<file path="src/rtl/code_loader.sv">
// Purpose : shares the code memory control inputs between CPU instruction
//           fetch (IDLE passthrough) and a sequential user-program download
//           into addresses BASE_ADDR..LAST_ADDR.
// Latency : a word accepted at edge N is driven to memory during N..N+1.
//           Last acceptance at L gives FLUSH L..L+1, DONE L+1..L+2, IDLE from L+2.
// Backpressure: in_ready is high only in LOAD while capacity remains and no
//           abort is being taken; it is low in every other state.
//
// Ports:
//   clock, reset (async, active-low)
//   cpu_run_req, pc                      CPU side: run switch and fetch address
//   load_start, load_abort               download control
//   in_valid/in_data/in_last, in_ready   word stream handshake
//   mem_run, mem_c1, mem_write_select,
//   mem_inp, mem_read_select             code memory control inputs
//   cpu_stall, busy, done, full_err,
//   abort_err, words_loaded              status
module code_loader #(
    parameter int BASE_ADDR = 32,
    parameter int LAST_ADDR = 63
) (
    input  logic        clock,
    input  logic        reset,
    input  logic        cpu_run_req,
    input  logic [5:0]  pc,
    input  logic        load_start,
    input  logic        load_abort,
    input  logic        in_valid,
    input  logic [15:0] in_data,
    input  logic        in_last,
    output logic        in_ready,
    output logic        mem_run,
    output logic        mem_c1,
    output logic [5:0]  mem_write_select,
    output logic [15:0] mem_inp,
    output logic [5:0]  mem_read_select,
    output logic        cpu_stall,
    output logic        busy,
    output logic        done,
    output logic        full_err,
    output logic        abort_err,
    output logic [5:0]  words_loaded
);

    localparam int          CAP       = LAST_ADDR - BASE_ADDR + 1;
    localparam logic [5:0]  CAP_W     = 6'(CAP);
    localparam logic [5:0]  BASE_W    = 6'(BASE_ADDR);
    localparam logic [5:0]  LAST_SLOT = 6'(CAP - 1);

    typedef enum logic [1:0] {
        ST_IDLE,
        ST_LOAD,
        ST_FLUSH,
        ST_DONE
    } state_t;

    state_t      state_q;
    logic [5:0]  held_pc_q;
    logic [5:0]  words_q;
    logic        c1_q;
    logic [5:0]  wsel_q;
    logic [15:0] inp_q;
    logic        stall_q;
    logic        busy_q;
    logic        done_q;
    logic        full_q;
    logic        abort_q;
    logic        accept;

    // An abort in the same cycle as a valid word wins: ready is withdrawn so
    // the source keeps its word and no write is issued.
    assign in_ready = (state_q == ST_LOAD) && (words_q < CAP_W) && !load_abort;
    assign accept   = in_valid && in_ready;

    // Fetch passthrough only in IDLE; otherwise run stays high so the memory
    // honours c1, and the read port is parked on the PC captured at start.
    assign mem_run         = (state_q == ST_IDLE) ? cpu_run_req : 1'b1;
    assign mem_read_select = (state_q == ST_IDLE) ? pc : held_pc_q;

    assign mem_c1           = c1_q;
    assign mem_write_select = wsel_q;
    assign mem_inp          = inp_q;
    assign cpu_stall        = stall_q;
    assign busy             = busy_q;
    assign done             = done_q;
    assign full_err         = full_q;
    assign abort_err        = abort_q;
    assign words_loaded     = words_q;

    always_ff @(posedge clock or negedge reset) begin
        if (!reset) begin
            state_q   <= ST_IDLE;
            held_pc_q <= '0;
            words_q   <= '0;
            c1_q      <= 1'b0;
            wsel_q    <= '0;
            inp_q     <= '0;
            stall_q   <= 1'b0;
            busy_q    <= 1'b0;
            done_q    <= 1'b0;
            full_q    <= 1'b0;
            abort_q   <= 1'b0;
        end else begin
            // Write strobe and done are single-cycle pulses by default.
            c1_q   <= 1'b0;
            done_q <= 1'b0;
            case (state_q)
                ST_IDLE: begin
                    if (load_start) begin
                        state_q   <= ST_LOAD;
                        held_pc_q <= pc;
                        words_q   <= '0;
                        full_q    <= 1'b0;
                        abort_q   <= 1'b0;
                        stall_q   <= 1'b1;
                        busy_q    <= 1'b1;
                    end
                end
                ST_LOAD: begin
                    if (load_abort) begin
                        abort_q <= 1'b1;
                        state_q <= ST_FLUSH;
                    end else if (accept) begin
                        c1_q    <= 1'b1;
                        wsel_q  <= BASE_W + words_q;
                        inp_q   <= in_data;
                        words_q <= words_q + 6'd1;
                        if (in_last) begin
                            state_q <= ST_FLUSH;
                        end else if (words_q == LAST_SLOT) begin
                            // Region filled without an end marker.
                            full_q  <= 1'b1;
                            state_q <= ST_FLUSH;
                        end
                    end
                end
                ST_FLUSH: begin
                    // The final registered write lands during this cycle.
                    state_q <= ST_DONE;
                    done_q  <= !full_q && !abort_q;
                end
                ST_DONE: begin
                    state_q <= ST_IDLE;
                    stall_q <= 1'b0;
                    busy_q  <= 1'b0;
                end
                default: begin
                    state_q <= ST_IDLE;
                end
            endcase
        end
    end

endmodule

</file>
<file path="config.mk">
export PLATFORM = ihp-sg13g2
export DESIGN_NAME = code_loader
export DESIGN_NICKNAME = d
export VERILOG_FILES = /design/src/rtl/code_loader.sv
export SDC_FILE = /design/constraint.sdc
export NUM_CORES = 1
export LEC_CHECK = 0
export ABC_AREA = 1
export BUFFER_PORTS_ARGS = -buffer_cell sg13g2_buf_2
export CORE_MARGIN = 24
export CORE_UTILIZATION = 28
export DETAILED_ROUTE_END_ITERATION = 12
export GPL_TIMING_DRIVEN = 1
export HOLD_SLACK_MARGIN = 0.02
export PLACE_DENSITY = 0.6
export SLEW_MARGIN = 20
export SYNTH_ARGS = -nofsm -noshare
export SYNTH_HDL_FRONTEND = slang
export SYNTH_SLANG_ARGS = --single-unit
export TNS_END_PERCENT = 30
</file>
<file path="constraint.sdc">
create_clock -name clock -period 1.1 [get_ports clock]
set_clock_uncertainty 0.1 [all_clocks]
set_input_delay 0.22 -clock clock [delete_from_list [all_inputs] [get_ports clock]]
set_output_delay 0.22 -clock clock [all_outputs]
set_load 0.05 [all_outputs]
</file>
==> results of run 1 <==
## area by class of cell
cell class,instances,area (sq um),area share
inverters,20,116,0.0255
repair buffers,106,1170,0.258
clock inverters,7,38.1,0.00837
flip-flops and latches,41,2010,0.442
multi-input cells,98,1080,0.238
clock buffers,9,131,0.0287
## stage by stage
stage / hold WS [ns] / cell area [sq um] / utilization
after CTS: 0.0713 / 4410 / 0.404
after global routing: 0.0535 / 4550 / 0.417
after floorplan: 0.169 / 3220 / -
after global placement: 0.174 / 4030 / 0.369
final: 0.0831 / 4550 / 0.417
after detailed placement: 0.178 / 4030 / 0.369
## state kept, by name, summed over array words and instances (netlist names)
signal and cells:
mem_inp 16, abort_err 1, busy 1, state_q 2, done 1, mem_c1 1
held_pc_q 6, full_err 1, words_loaded 6, mem_write_select 6
## worst min path at each step
stage	startpoint	to	slack, ns	cells after the start
after floorplan	held_pc_q[0]	held_pc_q[0]	0.17	2
after global placement	mem_write_select[5]	mem_write_select[5]	0.17	1
after detailed placement	abort_err	done	0.18	1
after CTS	in_data[5]	mem_inp[5]	0.07	2
after global routing	in_data[5]	mem_inp[5]	0.05	2
final	in_data[5]	mem_inp[5]	0.08	2
## per-layer routing
layer	up-vias	part of all wire
Metal5	-	0
Metal4	0	0
Metal3	0	0.46
Metal2	630	0.54
Metal1	798	-
## report_power, final
group          switching, mW  total [mW]  internal (mW)
Sequential             0.201        3.05           2.85
Combinational           1.85        3.08           1.23
Clock                  0.360       0.680          0.320
## kinds of logic after synthesis
kind of cell	after synthesis	synth area share
compound gates	29	0.0850
buf+inv	26	0.0613
flops	41	0.623
mux	18	0.101
simple gates	51	0.129
## cells in the final DEF (no fill, tap or decap)
cell,instances
a21oi_2,7
a21oi_1,3
dfrbpq_2,2
nor2b_1,2
mux2_1,18
a21o_1,3
inv_1,25
dfrbpq_1,39
or2_1,2
nand3b_1,1
nand2_2,2
inv_2,1
buf_2,66
o21ai_1,16
nor3_1,1
nand2_1,23
buf_8,10
buf_16,2
nor2_2,9
nor2_1,2
nand2b_1,4
nand3_1,4
inv_4,1
buf_1,22
nor4_1,1
buf_4,15
## what timing repair did
item / 4_1_cts / 5_1_grt
hold buffers: 0 / 0
pin swaps: 1 / 5
resized for setup: 32 / 15
setup buffers: 3 / 3
endpoints found under the setup margin: 19 / 42
==> impl_results.md, run 1 <==
* Cell count after placement at between 200 and 300
* Yosys cell types at 21
* Vias per Instance at about 5
* Syn avg cell area at between 15 and 20 sq um
* Setup crit start: state_q[0]
* Lkg Pwr at 427 nW
* Crit path max-delay family: buffers and inverters
* CP endpoint kind: primary output
* Main area contributors after synthesis: dfrbpq_1, mux2_1, nand2_1
* Num rows at 27
* Level count of the clock H-tree at 3
* Cells after synthesis at about 170
* Maximum VDD drop at around 0.013 V
* P per Cell Area at roughly 1500 nW/um^2
* Seq cells post-synth at 41
* Die area at between 20000 and 25000 sq um
* CTS clock-pin slew for the worst setup and hold paths at 0.04 ns
* GR Layer Usage Metal2 at 0.102
* Total GRT Usage at 0.0419
* YS warnings at 1
* Longest Clk Path Bufs at 2
* Placer Congestion at approximately 0.54
* Synth area leader: dfrbpq_1
* RSZ-0062 raised after global routing: yes
* Initial antenna violation count at 0
* Die width at 155 um
* Core area at between 10000 and 15000 sq um
* Synth-to-Final Area Change at 41.1%
* Max-fanout violation count at 0
* Status: finished, violations left
* Clock root buffer: buf_4
* Non-filler instance count after layout at between 200 and 300
* Die Ht at 155 um
* CP endpoint: mem_read_select[5]
* Cells along the critical path: nor2_2, buf_8, nor2_2, a21oi_2, buf_8
* Period utilization at 1.11
* Area share of the largest cell type after synthesis at 0.623
* Busiest grt layer: Metal2
* Routed WL per cell at 25.9 um
* I/O pin count at 71
* Setup TNS Final at -2.31 ns
* Fin nets at between 300 and 400
* Global-route track usage on Metal4 at 0
* Critical Path RT at ~0.8 ns
* WL Metal3 at approximately 3.3 mm
* Critical path's slowest cell: dfrbpq_2
* Setup ws final at -0.116 ns
* Fill count at slightly below 700
* Via count at roughly 1400
* Crit path arrival time at roughly 0.90 ns
* Port buffer count at 70
* First drt pass iteration count at 3
* CTS tree: built
* Kind of critical path: flop to primary output
* Worst slew pin tran at between 0.2 and 0.25 ns
* Vias in the first global route at approximately 1600
* Worst-path fanout max at 7
* DRT Metal2 WL at slightly below 4 mm
* Critical Path Max Stage Delay at 0.20 ns
* Synthesized cell area at approximately 3200 sq um
* Sequential area share after synthesis at 0.623
* First DRT Iteration DRCs at 44
* Final hold vios at 0
* DRC Markers at 0
* R2R depth at 8
* Rel. slew slack at 0.916
* RR Startpoint: state_q[1]
* Reg2reg end: mem_inp[15]
* Startpoint types: flop
* Max Cap Viol at 0
* Largest net degree at the start of global routing at 9
* CTS Buf Count at 9
* Top_reg_cell synth: dfrbpq_1
* Fmax at 0.823 GHz
* Violated checks: negative setup slack
* Antenna Nets Post-Route at 0
* Buf/Inv on CP at 2
* HP Class: input port to flop
* Most frequent cells after synthesis: dfrbpq_1, nand2_1, inv_1
* Total global routing overflow at 0
* Hpwl dp at roughly 5.7 mm
* Final Max Slew Viols at 0
* Final wirelength at about 7.3 mm
* ANT cells at 0
* Setup-failing EPs final at 37
* Clock latency on the worst-skew pair at 0.23 ns
* Setup Slack @ Placement at roughly 0.00066 ns
* Mapped Nets at 194
* Tap cells at 0
* Tmin final at between 1 and 1.5 ns
* Share of cells above drive strength 1 at 0.409
* Metal4 routed WL at 0 um
* First-pass GRT wire length at 10.8 mm
* Cell count along the critical path at 5
* Total power at ~6.8 mW
* Top-count cell post-synth: dfrbpq_1
* Clock Sink Count at 41
* Starting density of the core at 0.295
* Reg2Reg Setup Slack at -0.08 ns
* Metal3 Use GR at 0.0690
(Power assumes the default switching activity.)
==> run 2: changes to the inputs <==
Settings changed: ABC_AREA 1 to not set.
==> impl_results.md, run 2 <==
* CTS tree: built (unchanged)
* Level count of the clock H-tree at 3 (unchanged)
* GR Layer Usage Metal2 at 0.0959 (was 0.102)
* Global-route track usage on Metal4 at 0 (unchanged)
* Commonest cells after routing, fill and taps aside: buf_2, dfrbpq_1, mux2_1 (was buf_2, dfrbpq_1, inv_1)
* Yosys cell types at 27 (was 21)
* Worst slew pin tran at 0.240 ns (was 0.211 ns)
* Starting density of the core at 0.288 (was 0.295)
* Max-fanout violation count at 0 (unchanged)
* Setup ws final at -0.0726 ns (was -0.116 ns)
* Most common cell after layout, fill and taps aside: buf_2 (unchanged)
* First drt pass iteration count at 4 (was 3)
* Kind of critical path: flop to primary output (unchanged)
* DRT Metal2 WL at 3.88 mm (was 3.95 mm)
* Critical Path Max Stage Delay at 0.19 ns (was 0.20 ns)
* First-pass GRT wire length at 10.5 mm (was 10.8 mm)
* Antenna Nets Post-Route at 0 (unchanged)
* Placer Congestion at 0.502 (was 0.544)
* Routed WL per cell at 28.7 um (was 25.9 um)
* HP Class: input port to flop (unchanged)
* Maximum VDD drop at 0.00716 V (was 0.0130 V)
* Vias in the first global route at 1501 (was 1598)
* Rel. slew slack at 0.904 (was 0.916)
* Mapped Nets at 169 (was 194)
* Via count at 1370 (was 1428)
* RSZ-0062 raised after global routing: yes (unchanged)
* I/O pin count at 71 (unchanged)
* CTS clock-pin slew for the worst setup and hold paths at 0.05 ns (was 0.04 ns)
* Crit path max-delay family: flip-flops (was buffers and inverters)
* Die Ht at 157 um (was 155 um)
* Fin Hold WS at 0.0789 ns (was 0.0831 ns)
* Tmin final at 1.17 ns (was 1.22 ns)
* YS warnings at 1 (unchanged)
* Status: finished, violations left (unchanged)
* First DRT Iteration DRCs at 40 (was 44)
* Clock latency on the worst-skew pair at 0.23 ns (about the same)
* Top_reg_cell synth: dfrbpq_1 (unchanged)
* CP dominant cell by count: buf_8
* Synth-to-Final Area Change at 35.1% (was 41.1%)
* Sequential area share after synthesis at 0.607 (was 0.623)
* Final wirelength at 7.26 mm (was 7.29 mm)
* Vias per Instance at 5.42 (was 5.08)
* Clock root buffer: buf_4 (unchanged)
* Fin nets at 277 (was 305)
* Cells along the critical path: nor2_2, buf_8, mux2_1, buf_8 (was nor2_2, buf_8, nor2_2, a21oi_2, buf_8)
* Die area at 24600 sq um (was 24100 sq um)
* Synth area leader: dfrbpq_1 (unchanged)
* Largest net degree at the start of global routing at 9 (unchanged)
* Buf/Inv on CP at 2 (unchanged)
* Cells after synthesis at 140 (was 165)
* Lkg Pwr at 467 nW (was 427 nW)
* CTS Buf Count at 9 (unchanged)
* Max reg flops at 16 (unchanged)
* Main area contributors after synthesis: dfrbpq_1, mux2_1, a21oi_1 (was dfrbpq_1, mux2_1, nand2_1)
* Fmax at 0.853 GHz (was 0.823 GHz)
* Busiest grt layer: Metal2 (unchanged)
* CP endpoint kind: primary output (unchanged)
* Setup Slack @ Placement at 0.0125 ns (was 0.000660 ns)
* Hpwl dp at 5.57 mm (was 5.74 mm)
* Final Max Slew Viols at 0 (unchanged)
* Port buffer count at 70 (unchanged)
* Total GRT Usage at 0.0407 (was 0.0419)
* Fill count at 725 (was 682)
* ANT cells at 0 (unchanged)
* Clock Sink Count at 41 (unchanged)
* Syn avg cell area at 23.6 sq um (was 19.5 sq um)
* Violated checks: negative setup slack (unchanged)
* Share of cells above drive strength 1 at 0.383 (was 0.409)
* P per Cell Area at 1450 nW/um^2 (was 1500 nW/um^2)
* Num rows at 28 (was 27)
* Worst-path fanout max at 8 (was 7)
* Setup-failing EPs final at 8 (was 37)
* Critical path's slowest cell: dfrbpq_2 (unchanged)
* Metal4 routed WL at 22 um (was 0 um)
* Initial antenna violation count at 0 (unchanged)
* Startpoint types: flop (unchanged)
* Max Cap Viol at 0 (unchanged)
* Top-count cell post-synth: dfrbpq_1 (unchanged)
* Most frequent cells after synthesis: dfrbpq_1, mux2_1, a21oi_1 (was dfrbpq_1, nand2_1, inv_1)
* Core area at 11500 sq um (was 10900 sq um)
* Seq cells post-synth at 41 (unchanged)
* DRC Markers at 0 (unchanged)
* WL Metal3 at 3.36 mm (was 3.33 mm)
* Crit path arrival time at 0.85 ns (was 0.90 ns)
* Synthesized cell area at 3310 sq um (was 3220 sq um)
* Area share of the largest cell type after synthesis at 0.607 (was 0.623)
* Metal3 Use GR at 0.0696 (was 0.0690)
* Longest Clk Path Bufs at 2 (unchanged)
* Die width at 157 um (was 155 um)
* Final hold vios at 0 (unchanged)
* Tap cells at 0 (unchanged)
* Total global routing overflow at 0 (unchanged)
* Critical Path RT at 0.78 ns (about the same)
* Period utilization at 1.07 (was 1.11)
run 2: cells by family after synthesis:
| kind of cell | after synthesis | share of synthesized area |
|---|---|---|
| AND/OR/NAND/NOR | 32 | 0.0938 |
| AO/OA/AOI/OAI | 21 | 0.0608 |
| buffers and inverters | 13 | 0.0576 |
| multiplexers | 33 | 0.181 |
| flip-flops | 41 | 0.607 |
run 2: area by class of cell:
type | instances | area, sq um | share of cell area
sequential | 41 | 2010 | 0.450
timing repair buffer | 104 | 1140 | 0.255
multi-input combinational | 86 | 1120 | 0.250
clock buffer | 9 | 131 | 0.0292
clock inverter | 7 | 38.1 | 0.00852
inverter | 6 | 32.7 | 0.00730
run 2: worst paths after layout:
kind / endpoint / start / slack, ns / cells past startpoint
max reg2reg: mem_write_select[4] / state_q[1] / 0 / 6
max: mem_read_select[3] / state_q[0] / -0.07 / 4
min reg2reg: done / full_err / 0.19 / 1
min in group asynchronous: mem_write_select[4] / reset / 0.15 / 1
max in group asynchronous: held_pc_q[2] / reset / 0.43 / 2
min: mem_inp[14] / in_data[14] / 0.08 / 2
run 2: through the flow:
stage | instance area (sq um) | cells | power, mW | util | setup TNS, ns
2_1_floorplan | 3310 | 140 | 4.81 | - | 0
3_3_place_gp | 4080 | 228 | 5.59 | 0.356 | 0
3_5_place_dp | 4080 | 228 | 5.61 | 0.356 | 0
4_1_cts | 4370 | 248 | 6.46 | 0.380 | -0.791
5_1_grt | 4470 | 253 | 6.80 | 0.390 | -2.61
6_report | 4470 | 253 | 6.47 | 0.390 | -0.479
run 2: routing by layer:
| layer | part of all wire | vias to the layer above |
|---|---|---|
| Metal1 | - | 749 |
| Metal2 | 0.53 | 617 |
| Metal3 | 0.46 | 4 |
| Metal4 | 0.0030 | 0 |
| Metal5 | 0 | - |
run 2: repair_timing:
action | in CTS | in global routing
setup buffers | 4 | 5
pin swaps | 1 | 0
endpoints found under the setup margin | 12 | 35
hold buffers | 0 | 0
resized for setup | 14 | 12
run 2: report_power, final:
group	internal, mW	switching [mW]
Combinational	1.15	1.65
Clock	0.320	0.366
Sequential	2.82	0.171
run 2: worst register-to-register path, stage by stage (launching register included):
cell	delay (ns)
dfrbpq_2	0.19
buf_1	0.07
nand2b_2	0.13
nor3_2	0.12
buf_8	0.12
buf_8	0.09
mux2_1	0.16
==> run 3: changes to the inputs <==
Settings changed: PLACE_DENSITY 0.6 to 0.58.
Clock period 1.1 ns to 1.4 ns, I/O delays scaled along.
==> impl_results.md, run 3 (synthesis gave the netlist of run 2 again) <==
* Setup TNS Final at 0 ns (was -0.479 ns)
* Die area at 24600 sq um (unchanged)
* Final wirelength at 6.99 mm (was 7.26 mm)
* CP endpoint kind: primary output (unchanged)
* Startpoint types: flop (unchanged)
* Via count at 1281 (was 1370)
* Kind of critical path: flop to primary output (unchanged)
* Setup ws final at 0.0883 ns (was -0.0726 ns)
* Total GRT Usage at 0.0400 (was 0.0407)
* Maximum VDD drop at 0.00808 V (was 0.00716 V)
* Max Cap Viol at 0 (unchanged)
* Initial antenna violation count at 0 (unchanged)
* Final Max Slew Viols at 0 (unchanged)
* CTS clock-pin slew for the worst setup and hold paths at 0.05 ns (about the same)
* Worst slew pin tran at 0.222 ns (was 0.240 ns)
* Max-fanout violation count at 0 (unchanged)
* Lkg Pwr at 480 nW (was 467 nW)
* Total power at 4.84 mW (was 6.47 mW)
* Level count of the clock H-tree at 3 (unchanged)
* Final hold vios at 0 (unchanged)
* Period utilization at 0.937
* CTS tree: built (unchanged)
* Port buffer count at 70 (unchanged)
* Total global routing overflow at 0 (unchanged)
* Critical Path RT at 1.02 ns (was 0.78 ns)
* First DRT Iteration DRCs at 61 (was 40)
* Pint at 3.17 mW (was 4.28 mW)
* Worst-path fanout max at 8 (unchanged)
* Clock root buffer: buf_4 (unchanged)
* Hpwl dp at 5.56 mm (was 5.57 mm)
* Placed cell areas at 3930 sq um (was 4080 sq um)
* Antenna Nets Post-Route at 0 (unchanged)
* P per Cell Area at 1170 nW/um^2 (was 1450 nW/um^2)
* Status: complete, no violations (was finished, violations left)
* RR Startpoint: state_q[1] (unchanged)
* Setup-failing EPs final at 0 (was 8)
* Worst hold path stage count at 2 (unchanged)
* Tmin final at 1.31 ns
* Share of cells above drive strength 1 at 0.387 (was 0.383)
* Comb power frac at 0.392 (was 0.432)
* Final Cell Area at 4120 sq um (was 4470 sq um)
* ANT cells at 0 (unchanged)
* Sw Ratio at 0.345 (was 0.338)
* R2R depth at 5 (was 6)
* Rel. slew slack at 0.911 (was 0.904)
* Core area at 11500 sq um (unchanged)
* HP Class: input port to flop (unchanged)
* Min-delay src: in_data[2] (was in_data[14])
* Routed WL per cell at 29.7 um (was 28.7 um)
* Longest Clk Path Bufs at 2 (unchanged)
* Worst Hold Path EP: mem_inp[2] (was mem_inp[14])
* Placer Congestion at 0.502 (about the same)
* Largest net degree at the start of global routing at 9 (unchanged)
* Clock share of power at 0.110 (was 0.106)
* Reg2reg end: mem_inp[15] (was mem_write_select[4])
* Synth-to-Final Area Change at 24.5% (was 35.1%)
* Clock latency on the worst-skew pair at 0.22 ns (was 0.23 ns)
* Max reg flops at 16 (unchanged)
* I/O pin count at 71 (unchanged)
* Commonest cells after routing, fill and taps aside: buf_2, dfrbpq_1, mux2_1 (unchanged)
* Tap cells at 0 (unchanged)
* First-pass GRT wire length at 10.4 mm (was 10.5 mm)
* Clock Sink Count at 41 (unchanged)
* CTS Buf Count at 9 (unchanged)
* Num rows at 28 (unchanged)
* Most common cell after layout, fill and taps aside: buf_2 (unchanged)
* First drt pass iteration count at 4 (unchanged)
* Flop pwr share at 0.498 (was 0.462)
* Fin nets at 259 (was 277)
* Crit path arrival time at 0.93 ns (was 0.85 ns)
* Setup Slack @ Placement at 0.163 ns (was 0.0125 ns)
* Vias per Instance at 5.45 (was 5.42)
* DRC Markers at 0 (unchanged)
* RSZ-0062 raised after global routing: no (was yes)
* Fill count at 750 (was 725)
* Vias in the first global route at 1472 (was 1501)
* Die Ht at 157 um (unchanged)
* Die width at 157 um (unchanged)
* Sw power at 1.67 mW (was 2.19 mW)
* Fmax at between 0.7 and 0.8 GHz
* Starting density of the core at 0.288 (unchanged)
* Reg2Reg Setup Slack at 0.21 ns (was 0 ns)
## run 3: cell types whose count changed in the layout (fill, tap and decap cells not counted), sizes merged
cell	change
buf	-18
## run 3: cell type report
| cell class | count | area [sq um] | area share |
|---|---|---|---|
| flip-flops and latches | 41 | 2010 | 0.489 |
| multi-input cells | 86 | 1110 | 0.270 |
| repair buffers | 86 | 791 | 0.192 |
| clock buffers | 9 | 131 | 0.0317 |
| clock inverters | 7 | 38.1 | 0.00925 |
| inverters | 6 | 32.7 | 0.00793 |
## run 3: routing by layer
| metal | wire length (um) | global-route usage | up-vias |
|---|---|---|---|
| Metal2 | 3680 | 0.0944 | 563 |
| Metal5 | 0 | 0 | - |
| Metal1 | - | - | 712 |
| Metal4 | 17 | 0 | 0 |
| Metal3 | 3290 | 0.0684 | 6 |
## run 3: stage by stage
stage,cells,utilization,hold slack [ns]
after floorplan,140,-,0.199
after global placement,219,0.342,0.173
after detailed placement,219,0.342,0.176
after CTS,235,0.357,0.130
after global routing,235,0.359,0.114
final,235,0.359,0.146
## run 3: timing repair
action	4_1_cts	5_1_grt
pin swaps	0	0
gates cloned	0	0
resized for setup	2	3
endpoints found under the setup margin	7	7
hold buffers	0	0
setup buffers	0	0
## run 3: how the worst max path moves through the flow
stage                     slack, ns  cells after the start            endpoint            start
after floorplan                0.24                      2            in_ready  words_loaded[5]
after global placement         0.18                      6          mem_inp[1]         in_valid
after detailed placement       0.16                      6         mem_inp[15]         in_valid
after CTS                     0.001                      4  mem_read_select[0]       state_q[1]
after global routing          0.002                      4  mem_read_select[0]       state_q[0]
final                          0.09                      4  mem_read_select[0]       state_q[0]
## run 3: worst max-delay path, stage by stage, from the launching register on
cell      delay, ns
dfrbpq_2       0.23
nor2_2         0.08
buf_8          0.10
mux2_1         0.16
buf_2          0.14
## run 3: power groups by stage
stage	logic [mW]	registers (mW)	clock network (mW)
6_report	1.90	2.41	0.532
3_5_place_dp	1.90	2.43	0
5_1_grt	2.02	2.46	0.604
3_3_place_gp	1.89	2.43	0
2_1_floorplan	0.840	2.94	0
4_1_cts	1.92	2.41	0.555
